## config.mk

```make
export PLATFORM = ihp-sg13g2
export DESIGN_NAME = fibonacci_index_flat
export DESIGN_NICKNAME = d
export VERILOG_FILES = /design/src/rtl/fibonacci_index_if.sv /design/src/rtl/fibonacci_index.sv /design/src/flat_wrapper.sv
export SDC_FILE = /design/constraint.sdc
export NUM_CORES = 1
export LEC_CHECK = 0
export ABC_CLOCK_PERIOD_IN_PS = 1300
export BUFFER_PORTS_ARGS = -buffer_cell sg13g2_buf_4
export CORE_MARGIN = 25
export CORE_UTILIZATION = 54
export DETAILED_ROUTE_END_ITERATION = 10
export PLACE_DENSITY = 0.78
export SLEW_MARGIN = 20
export SYNTH_ARGS = -nofsm -noshare
export SYNTH_HDL_FRONTEND = slang
export SYNTH_SLANG_ARGS = --single-unit
```

## constraint.sdc

```tcl
create_clock -name clk -period 1.3 [get_ports clk]
set_input_delay 0.195 -clock clk [delete_from_list [all_inputs] [get_ports clk]]
set_output_delay 0.195 -clock clk [all_outputs]
set_load 0.01 [all_outputs]
```

## src/rtl/fibonacci_index_if.sv

```systemverilog
// Start/done handshake bundle for the Fibonacci index search.
// The master issues a value; the slave returns the index and flags.
interface fibonacci_index_if #(
    parameter int unsigned DATA_WIDTH  = 4,
    parameter int unsigned VALUE_WIDTH = 2 * DATA_WIDTH + 2
);
    logic                   start;
    logic [VALUE_WIDTH-1:0] value;
    logic                   busy;
    logic                   done;
    logic [DATA_WIDTH-1:0]  n;
    logic                   is_fib;
    logic                   ovf;

    modport master (
        output start, value,
        input  busy, done, n, is_fib, ovf
    );

    modport slave (
        input  start, value,
        output busy, done, n, is_fib, ovf
    );
endinterface

```

## src/rtl/fibonacci_index.sv

```systemverilog
// Finds the smallest k with F(k) >= value by stepping (F(k), F(k+1)) one index per cycle.
// Reports exactness and overflow when no index in range reaches the value.
module fibonacci_index #(
    parameter int unsigned DATA_WIDTH = 4
) (
    input  logic               clk,
    input  logic               rst_n,
    fibonacci_index_if.slave   bus
);
    localparam int unsigned VALUE_WIDTH = 2 * DATA_WIDTH + 2;

    typedef enum logic [1:0] {StIdle, StRun, StDone} state_t;

    state_t                 state_q;
    logic [VALUE_WIDTH-1:0] v_q;
    // One extra bit so F(k+1) never wraps at the last index.
    logic [VALUE_WIDTH:0]   a_q;
    logic [VALUE_WIDTH:0]   b_q;
    logic [DATA_WIDTH-1:0]  k_q;
    logic                   busy_q;
    logic                   done_q;
    logic [DATA_WIDTH-1:0]  n_q;
    logic                   is_fib_q;
    logic                   ovf_q;

    logic [VALUE_WIDTH:0]   v_ext;
    assign v_ext = {1'b0, v_q};

    always_ff @(posedge clk or negedge rst_n) begin
        if (!rst_n) begin
            state_q  <= StIdle;
            v_q      <= '0;
            a_q      <= '0;
            b_q      <= '0;
            k_q      <= '0;
            busy_q   <= 1'b0;
            done_q   <= 1'b0;
            n_q      <= '0;
            is_fib_q <= 1'b0;
            ovf_q    <= 1'b0;
        end else begin
            done_q <= 1'b0;
            unique case (state_q)
                StIdle, StDone: begin
                    if (bus.start) begin
                        v_q     <= bus.value;
                        a_q     <= '0;
                        b_q     <= (VALUE_WIDTH + 1)'(1);
                        k_q     <= '0;
                        busy_q  <= 1'b1;
                        state_q <= StRun;
                    end else begin
                        busy_q  <= 1'b0;
                        state_q <= StIdle;
                    end
                end
                StRun: begin
                    if (a_q >= v_ext) begin
                        n_q      <= k_q;
                        is_fib_q <= (a_q == v_ext);
                        ovf_q    <= 1'b0;
                        busy_q   <= 1'b0;
                        done_q   <= 1'b1;
                        state_q  <= StDone;
                    end else if (k_q == {DATA_WIDTH{1'b1}}) begin
                        n_q      <= {DATA_WIDTH{1'b1}};
                        is_fib_q <= 1'b0;
                        ovf_q    <= 1'b1;
                        busy_q   <= 1'b0;
                        done_q   <= 1'b1;
                        state_q  <= StDone;
                    end else begin
                        a_q <= b_q;
                        b_q <= a_q + b_q;
                        k_q <= k_q + DATA_WIDTH'(1);
                    end
                end
                default: begin
                    busy_q  <= 1'b0;
                    state_q <= StIdle;
                end
            endcase
        end
    end

    assign bus.busy   = busy_q;
    assign bus.done   = done_q;
    assign bus.n      = n_q;
    assign bus.is_fib = is_fib_q;
    assign bus.ovf    = ovf_q;
endmodule
```

## src/flat_wrapper.sv

```systemverilog
// flat-port wrapper written by rule: the top's interface ports become plain ports
module fibonacci_index_flat 
#(
    parameter int unsigned DATA_WIDTH = 4
)
  (clk, rst_n, bus_start, bus_value, bus_busy, bus_done, bus_n, bus_is_fib, bus_ovf);
  fibonacci_index_if #(.DATA_WIDTH(DATA_WIDTH)) bus_i ();
  input  logic clk;
  input  logic rst_n;
  input wire logic [$bits(bus_i.start)-1:0] bus_start;
  input wire logic [$bits(bus_i.value)-1:0] bus_value;
  output wire logic [$bits(bus_i.busy)-1:0] bus_busy;
  output wire logic [$bits(bus_i.done)-1:0] bus_done;
  output wire logic [$bits(bus_i.n)-1:0] bus_n;
  output wire logic [$bits(bus_i.is_fib)-1:0] bus_is_fib;
  output wire logic [$bits(bus_i.ovf)-1:0] bus_ovf;
  assign bus_i.start = bus_start;
  assign bus_i.value = bus_value;
  assign bus_busy = bus_i.busy;
  assign bus_done = bus_i.done;
  assign bus_n = bus_i.n;
  assign bus_is_fib = bus_i.is_fib;
  assign bus_ovf = bus_i.ovf;
  fibonacci_index #(.DATA_WIDTH(DATA_WIDTH)) u_core (.clk(clk), .rst_n(rst_n), .bus(bus_i));
endmodule
```

# Word-level counts from Yosys, hierarchy flattened

Index checks and enable logic that the tools add are counted.

Register bits after elaboration: 46
Bits of input ports: 13
Memories: 0
Memory bits (writable): 0
Bits in read-only memories: 0
Latch bits: 0

Bitwise logic cells: 0
Shift operators: 0
$lt $le $gt $ge: 1
$mul: 0
Eq/ne operators: 8
Div/mod/pow operators: 0
Add/sub/neg operators: 2
Reductions and logical operators: 7
Mux-type cells: 28

Operator list:

| operator            | count |
|---|---|
| $mux 11             | 6 |
| $pmux 11 s2         | 2 |
| $mux 4              | 5 |
| $add 11x11->11      | 1 |
| $eq 11x10->1        | 1 |
| $ge 11x10->1        | 1 |
| $mux 1              | 10 |
| $pmux 4 s2          | 1 |
| $ne 2x2->1 const B  | 3 |
| $add 4x1->4 const B | 1 |
| $eq 4x4->1 const B  | 1 |
| $mux 2              | 2 |
| $pmux 2 s2          | 1 |
| $reduce_and 2->1    | 2 |
| $reduce_and 4->1    | 1 |
| $reduce_bool 2->1   | 2 |
| $ne 3x1->1 const B  | 1 |
| $eq 2x1->1 const B  | 1 |
| $eq 2x2->1 const B  | 1 |
| $logic_not 2->1     | 1 |
| $pmux 1 s2          | 1 |
| $reduce_or 2->1     | 1 |

# Logic depth before layout (Yosys ltp)

Gate-level depths: netlist (run 1).

Word-level depth: 4
Mapped depth: 11
Mapped depth without buffers: 9

# Worst setup path after synthesis (run 1)

Ideal clock, no wire load.

Path type: flip-flop to flip-flop
From: register u_core.a_q[7]
To: register u_core.b_q[7]
Data required time: 1.173 ns
Setup slack: -0.086 ns
Arrival time: 1.259 ns
Stages on the path, launching flop included: 12
Clock period less this slack: 1.386 ns
Cells stage by stage: dfrbpq_1 -> buf_8 -> xnor2_1 -> and4_1 -> nand2_2 -> o21ai_1 -> a21o_1 -> buf_8 -> and2_2 -> buf_8 -> a22oi_1 -> o21ai_1

Cells in the longest elaborated chain, start to end: 4
Elaborated cells on any way between the ends: 7
Classes of those cells: add/sub: 1; order compare: 1; eq/ne: 1; mux: 3; reduce/logical: 1

Ends and longest elaborated chain:

| item                   | line                  | RTL |
|---|---|---|
| from (decl)            | fibonacci_index.sv:17 | `logic [VALUE_WIDTH:0] a_q;` |
| from (signal assigned) | fibonacci_index.sv:73 | `a_q <= b_q;` |
| $add 11x11->11         | fibonacci_index.sv:74 | `b_q <= a_q + b_q;` |
| $mux 11                | fibonacci_index.sv:65 | `end else if (k_q == {DATA_WIDTH{1'b1}}) begin` |
| $mux 11                | fibonacci_index.sv:58 | `if (a_q >= v_ext) begin` |
| $pmux 11 s2            | fibonacci_index.sv:43 | `unique case (state_q)` |
| to (signal assigned)   | fibonacci_index.sv:48 | `b_q <= (VALUE_WIDTH + 1)'(1);` |
| to (signal assigned)   | fibonacci_index.sv:74 |  |
| to (decl)              | fibonacci_index.sv:18 | `logic [VALUE_WIDTH:0] b_q;` |

Several ways; a longest one is shown, not always the timed one. The select of a mux whose other input is x is not followed.
A chain may end at the register's enable or synchronous reset.

# Worst setup path after layout (run 1)

From: register u_core.a_q[7]
To: register u_core.a_q[0]

Cells in the longest elaborated chain, start to end: 3

Ends and longest elaborated chain:

| item                              | line |
|---|---|
| $ge 11x10->1                      | fibonacci_index.sv:58 |
| $ne 2x2->1 (no source line)       | n/a |
| $reduce_and 4->1 (no source line) | n/a |

No other way between the ends.

==> results_dict.tcl, run 1 <==
set metrics [dict create \
    synth.ff_latch_count 45 \
    die-height_um 142 \
    overflow 0 \
    cts_buffer_depth 2 \
    path_clk_slew_ns 0.05 \
    die_w_um 142 \
    core_area_mm2 0.00789 \
    n_antenna_cell 0 \
    yosysTopAreaCell "dfrbpq_1" \
    min_period_over_period 1.07 \
    cap_violations 0 \
    seqCellArea_mm2 0.00222 \
    grt_max_degree 9 \
    required_ns 1.40 \
    design.die.area_mm2 0.0200 \
    grt_use_total 0.0626 \
    ios 21 \
    antenna_found_initial 0 \
    min_path_type "in -> reg" \
    vias_per_cell 5.83 \
    status "finished, violations left" \
    insertion_delay_ns 0.23 \
    leakage_nw 171 \
    synthTopCellsByCount "dfrbpq_1, o21ai_1, inv_1, nor2_1, nand2b_1" \
    drc_errors 0 \
    initial_utilization 0.574 \
    holdWs_ns 0.153 \
    synth_cell_types 30 \
    place_congestion 0.480 \
    ant_nets 0 \
    finalWorstSetupSlack_ns -0.0933 \
    fill_cells 347 \
    n_tap_cell 0 \
    finalWirelength_mm 8.62 \
    wl_metal2_mm 4.61 \
    ir_drop_mv 10.1 \
    synth.net_count 289 \
    area_growth_pct 29.4 \
    drtIter0Drc 184 \
    cts_tree "built" \
    relSlewSlack 0.911 \
    violations "negative setup slack" \
    p_int_w 0.00497 \
    grt_pass1_vias 2393 \
    worstMarginPinSlew_ns 0.224 \
    cp_max_fo 7 \
    place.detailed.hpwl_mm 6.47 \
    clkPwrFrac 0.080 \
    setup_viol 29 \
    combPwrFrac 0.515 \
    routedWlPerCell_um 22.0 \
    critPathCaptureType "flop" \
    ys_top_cells_by_area "dfrbpq_1, o21ai_1, mux2_1" \
    netSwitchingFraction 0.313 \
    slew_violations 0 \
    fin_crit_ns 1.39 \
    ys_seq_area_frac 0.487 \
    route.metal4.wl_um 247 \
    path_class "reg -> reg" \
    fin_skew_ns 0.00991 \
    dr.pass1.iters 4 \
    synth_top_area_frac 0.487 \
    grt_pass1_wl_mm 14.2 \
    cts_buffers 9 \
    hold_viol 0 \
    avgSynthCellArea_um2 16.4 \
    rsz0062_at_grt "true" \
    powerDensity_mw_per_mm2 1230 \
    wl_metal3_mm 3.76 \
    syn_inst 276 \
    startpoint_type "flop" \
    yosysWarningCount 1 \
    hold_buffers 0 \
    switchingPower_w 0.00227 \
    clockRootBuffer "buf_4" \
    rows 23 \
    htreeDepth 3 \
    post-synth-top-count-cell "dfrbpq_1" \
    max_freq_mhz 718 \
    nets 404 \
    netlist_area_mm2 0.00453 \
    drv_fanout 0 \
    io_buffers 20 \
    final_util 0.744 \
    layout-drive-gt1-share 0.227 \
    worstPathArrival_ns 1.50 \
    synth_flop_cell "dfrbpq_1" \
    multi_input_area_mm2 0.00208 \
    clock_sinks 45 \
    seqPwrFrac 0.405 \
    num_vias 2284 \
]
==> per-stage QoR <==
step / instance area, µm² / total power (W) / instances / worst slack [ns] / TNS (ns)
after detailed placement: 5330 / 0.00588 / 361 / -0.150 / -1.38
after CTS: 5720 / 0.00685 / 387 / -0.0739 / -0.717
after floorplan: 4530 / 0.00472 / 276 / -0.0704 / -0.745
after global routing: 5860 / 0.00770 / 392 / -0.222 / -6.12
after global placement: 5330 / 0.00580 / 361 / -0.110 / -0.573
final: 5860 / 0.00723 / 392 / -0.0933 / -1.84
==> what timing repair did <==
| item | in CTS | in global routing |
|---|---|---|
| pin swaps | 24 | 18 |
| setup buffers | 14 | 6 |
| endpoints found under the setup margin | 30 | 35 |
| cloned | 0 | 0 |
| resized for setup | 27 | 18 |
==> cell type report <==
class	count	share of cell area
flip-flops and latches	45	0.378
repair buffers	115	0.213
multi-input cells	191	0.355
inverters	29	0.0288
clock inverters	3	0.00278
clock buffers	9	0.0223
==> metal layers <==
metal,up-vias,track usage,part of all wire
Metal1,1229,-,-
Metal2,998,0.158,0.54
Metal3,57,0.0983,0.44
Metal4,0,0.000700,0.029
Metal5,-,0,0
==> worst max-delay path, cell delays in order, from the launching register on <==
cell and delay (ns):
dfrbpq_2 0.20, xnor2_1 0.10, and4_1 0.19, nand2_2 0.06, o21ai_1 0.16, a21o_2 0.18
buf_2 0.09, buf_8 0.08, buf_8 0.07, nand3_1 0.07, o21ai_1 0.06
==> sequential cells by signal, summed over array words and instances, names as in the netlist <==
| register | flops |
|---|---|
| u_core.bus.busy | 1 |
| u_core.bus.n | 4 |
| u_core.bus.ovf | 1 |
| u_core.v_q | 10 |
| u_core.a_q | 11 |
| u_core.bus.done | 1 |
| u_core.b_q | 11 |
| u_core.k_q | 4 |
| u_core.bus.is_fib | 1 |
| u_core.state_q | 1 |
==> worst paths after layout <==
path | slack [ns] | startpoint | end | depth (start not counted)
max | -0.09 | u_core.a_q[7]$_DFFE_PN0P_ | u_core.a_q[0]$_DFFE_PN0P_ | 10
min | 0.15 | bus_value[4] | u_core.v_q[4]$_DFFE_PN0P_ | 2
max reg2reg | -0.09 | u_core.a_q[7]$_DFFE_PN0P_ | u_core.a_q[0]$_DFFE_PN0P_ | 10
min reg2reg | 0.30 | u_core.b_q[10]$_DFFE_PN0P_ | u_core.b_q[10]$_DFFE_PN0P_ | 1
max in group asynchronous | 0.76 | rst_n | u_core.b_q[7]$_DFFE_PN0P_ | 3
min in group asynchronous | 0.18 | rst_n | u_core.b_q[2]$_DFFE_PN0P_ | 1
==> power groups by stage <==
stage / Sequential [W] / Clock (W) / Combinational (W)
after floorplan: 0.00293 / 0 / 0.00179
after global placement: 0.00292 / 0 / 0.00288
after detailed placement: 0.00293 / 0 / 0.00295
after CTS: 0.00293 / 0.000582 / 0.00333
after global routing: 0.00299 / 0.000642 / 0.00407
final: 0.00293 / 0.000579 / 0.00372
==> cell usage in the layout (no fill, tap or decap), types with 5 or more instances in the layout <==
cell type / n
nor2_1: 15
a21o_1: 5
o21ai_1: 35
inv_1: 28
a221oi_1: 7
or3_1: 6
buf_2: 12
nand3b_1: 5
a21oi_1: 10
a21oi_2: 10
buf_4: 31
buf_8: 12
buf_1: 68
mux2_1: 10
a22oi_1: 10
nand2b_1: 14
nand2_1: 10
dfrbpq_2: 8
nand3_1: 13
xnor2_1: 10
dfrbpq_1: 37
==> logic make-up after synthesis <==
group	Yosys count	synth area share
compound gates	78	0.183
xor+xnor	11	0.0352
buf+inv	40	0.0685
flops	45	0.487
mux	10	0.0401
simple gates	92	0.187
Power figures use the tool's default switching activity.
==> inputs of run 2 (changes only) <==
--- a/config.mk
+++ b/config.mk
@@ -5,12 +5,13 @@
 export SDC_FILE = /design/constraint.sdc
 export NUM_CORES = 1
 export LEC_CHECK = 0
+export ABC_AREA = 1
 export ABC_CLOCK_PERIOD_IN_PS = 1300
 export BUFFER_PORTS_ARGS = -buffer_cell sg13g2_buf_4
 export CORE_MARGIN = 25
-export CORE_UTILIZATION = 54
+export CORE_UTILIZATION = 53
 export DETAILED_ROUTE_END_ITERATION = 10
-export PLACE_DENSITY = 0.78
+export PLACE_DENSITY = 0.77
 export SLEW_MARGIN = 20
 export SYNTH_ARGS = -nofsm -noshare
 export SYNTH_HDL_FRONTEND = slang
==> results_dict.tcl, run 2 <==
set metrics [dict create \
    status "finished, violations left" \
    violations "negative setup slack" \
    setup_viol 35 \
    hold_buffers 0 \
    final_cell_area_mm2 0.00535 \
    powerDensity_mw_per_mm2 1140 \
    slowest_delay_ns 0.21 \
    netlist_area_mm2 0.00425 \
    path_buf_inv 3 \
    leakage_nw 180 \
    drv_fanout 0 \
    final_cells 386 \
    clockRootBuffer "buf_4" \
    n_tap_cell 0 \
    grt_use_total 0.0581 \
    yosysWarningCount 1 \
    dr.pass1.iters 4 \
    cts_buffers 9 \
    nets 398 \
    antenna_found_initial 0 \
    reg2reg_depth 14 \
    placedCellCount 362 \
    finalWirelength_mm 7.95 \
    grt_max_degree 9 \
    vias_per_cell 5.54 \
    insertion_delay_ns 0.23 \
    required_ns 1.40 \
    post-synth-top-count-cell "nand2_1" \
    place.detailed.hpwl_mm 5.82 \
    r2r_start "u_core.a_q[1]$_DFFE_PN0P_" \
    core_area_mm2 0.00772 \
    drc_errors 0 \
    worstMarginPinSlew_ns 0.254 \
    r2r_end "u_core.k_q[1]$_DFFE_PN0P_" \
    finalWorstSetupSlack_ns -0.144 \
    r2r_setup_slack_ns -0.14 \
    hold_path_end "u_core.k_q[3]$_DFFE_PN0P_" \
    place_congestion 0.453 \
    grt_pass1_vias 2165 \
    path_delay_family "simple AND/OR/NAND/NOR gates" \
    ant_nets 0 \
    ys_top_cells_by_area "dfrbpq_1, nand2_1, o21ai_1" \
    final_common_cell "nand2_1" \
    design.die.area_mm2 0.0195 \
    final_cell_mix "nand2_1, buf_1, dfrbpq_1" \
    fin_skew_ns 0.00656 \
    overflow 0 \
    yosysTopAreaCell "dfrbpq_1" \
    die_w_um 140 \
    place_area_mm2 0.00498 \
    layout-drive-gt1-share 0.187 \
    ios 21 \
    drtIter0Drc 191 \
    syn_inst 290 \
    min-delay-start "bus_start" \
    io_buffers 20 \
    relSlewSlack 0.899 \
    clock_sinks 45 \
    rsz0062_at_grt "true" \
    cap_violations 0 \
    path_class "reg -> reg" \
    die-height_um 140 \
    ys_seq_area_frac 0.519 \
    crit_chain "inv_2 > a221oi_1 > nand3_1 > o21ai_1 > nand2b_1 > nand2_1 > nand2_2 > nand2_2 > nand2b_2 > nand3_1 > nand2_2 > buf_4 > buf_8 > o21ai_1" \
    slew_violations 0 \
    path_clk_slew_ns 0.05 \
    ir_drop_mv 51.5 \
    cts_tree "built" \
    cts_buffer_depth 2 \
    initial_utilization 0.550 \
    htreeDepth 3 \
    routedWlPerCell_um 20.6 \
    area_growth_pct 26.0 \
    min_path_type "in -> reg" \
    synthTopCellsByCount "nand2_1, dfrbpq_1, inv_1, o21ai_1, nor2_1" \
    crit_path_frequent_cell "nand2_2" \
    startpoint_type "flop" \
    num_vias 2137 \
    synth_flop_cell "dfrbpq_1" \
    setup_tns_ns -4.02 \
    report.power.total_w 0.00609 \
    top_regs "u_core.a_q: 11 flops, u_core.b_q: 11 flops, u_core.v_q: 10 flops" \
    worstPathArrival_ns 1.54 \
    fill_cells 389 \
    synth.net_count 303 \
    synth_cell_types 27 \
    min_period_over_period 1.11 \
    fin_crit_ns 1.44 \
    synth.ff_latch_count 45 \
    critPathCaptureType "flop" \
    grt_pass1_wl_mm 12.9 \
    n_antenna_cell 0 \
    synth_top_area_frac 0.519 \
    whs_path_depth 2 \
    holdWs_ns 0.132 \
    hold_viol 0 \
    worst_path_max_delay_cell "dfrbpq_2" \
    avgSynthCellArea_um2 14.6 \
    max_freq_mhz 692 \
    cp_max_fo 8 \
    rows 23 \
]
## run 2: cell count changes in the layout (fill, tap and decap cells not counted), moves of 7 or more
cell | before | now
nand2_1 | 10 | 65
buf_1 | 68 | 57
inv_1 | 28 | 39
mux2_1 | 10 | 1
a21oi_2 | 10 | 2
buf_2 | 12 | 4
nand2b_1 | 14 | 7
## run 2: report_power, final
part	switching, W	internal (W)	total (W)
logic	0.00132	0.00130	0.00263
clock network	0.000302	0.000261	0.000564
registers	0.000229	0.00267	0.00290
## run 2: through the flow
| stage | setup slack [ns] | util |
|---|---|---|
| final | -0.144 | 0.693 |
| after global placement | -0.0892 | 0.645 |
| after global routing | -0.246 | 0.693 |
| after detailed placement | -0.161 | 0.645 |
| after floorplan | 0.0137 | - |
| after CTS | -0.101 | 0.687 |
## run 2: area by class of cell
| class | count | area (µm²) | area share |
|---|---|---|---|
| flip-flops and latches | 45 | 2210 | 0.413 |
| multi-input cells | 195 | 1740 | 0.325 |
| repair buffers | 91 | 1000 | 0.187 |
| inverters | 43 | 250 | 0.0468 |
| clock buffers | 9 | 131 | 0.0244 |
| clock inverters | 3 | 16.3 | 0.00305 |
## run 2: worst reg2reg max path: cells and delay by family, from the launching register on
family	cells	stage delay, ns
simple gates	8	0.57
compound gates	3	0.33
buf+inv	3	0.21
flops	1	0.21
## run 2: cells by family (layout without fill, tap and decap cells)
| group | after synthesis | after routing | synth area share |
|---|---|---|---|
| xor+xnor | 8 | 8 | 0.0273 |
| flops | 45 | 45 | 0.519 |
| mux | 1 | 1 | 0.00427 |
| compound gates | 52 | 52 | 0.116 |
| buf+inv | 50 | 146 | 0.0786 |
| simple gates | 134 | 134 | 0.255 |
## run 2: layer usage
metal / wire (µm) / share of wire / global-route usage
Metal3: 2780 / 0.35 / 0.0731
Metal2: 4660 / 0.59 / 0.169
Metal5: 0 / 0 / 0
Metal4: 501 / 0.063 / 0.00140
## run 2: how the worst max path moves through the flow
stage                         startpoint                           to  slack [ns]  cells after the start
2_1_floorplan  u_core.a_q[0]$_DFFE_PN0P_    u_core.a_q[9]$_DFFE_PN0P_        0.01                     13
3_3_place_gp   u_core.a_q[2]$_DFFE_PN0P_    u_core.a_q[6]$_DFFE_PN0P_       -0.09                     15
3_5_place_dp   u_core.a_q[2]$_DFFE_PN0P_    u_core.a_q[7]$_DFFE_PN0P_       -0.16                     15
4_1_cts        u_core.a_q[1]$_DFFE_PN0P_  u_core.bus.n[2]$_DFFE_PN0P_       -0.10                     14
5_1_grt        u_core.v_q[3]$_DFFE_PN0P_    u_core.k_q[1]$_DFFE_PN0P_       -0.25                     15
6_report       u_core.a_q[1]$_DFFE_PN0P_    u_core.k_q[1]$_DFFE_PN0P_       -0.14                     14
## run 2: what timing repair did
item / 4_1_cts / 5_1_grt
setup buffers: 10 / 3
gates resized for setup: 15 / 7
setup endpoints to repair: 35 / 35
pin swaps: 4 / 6
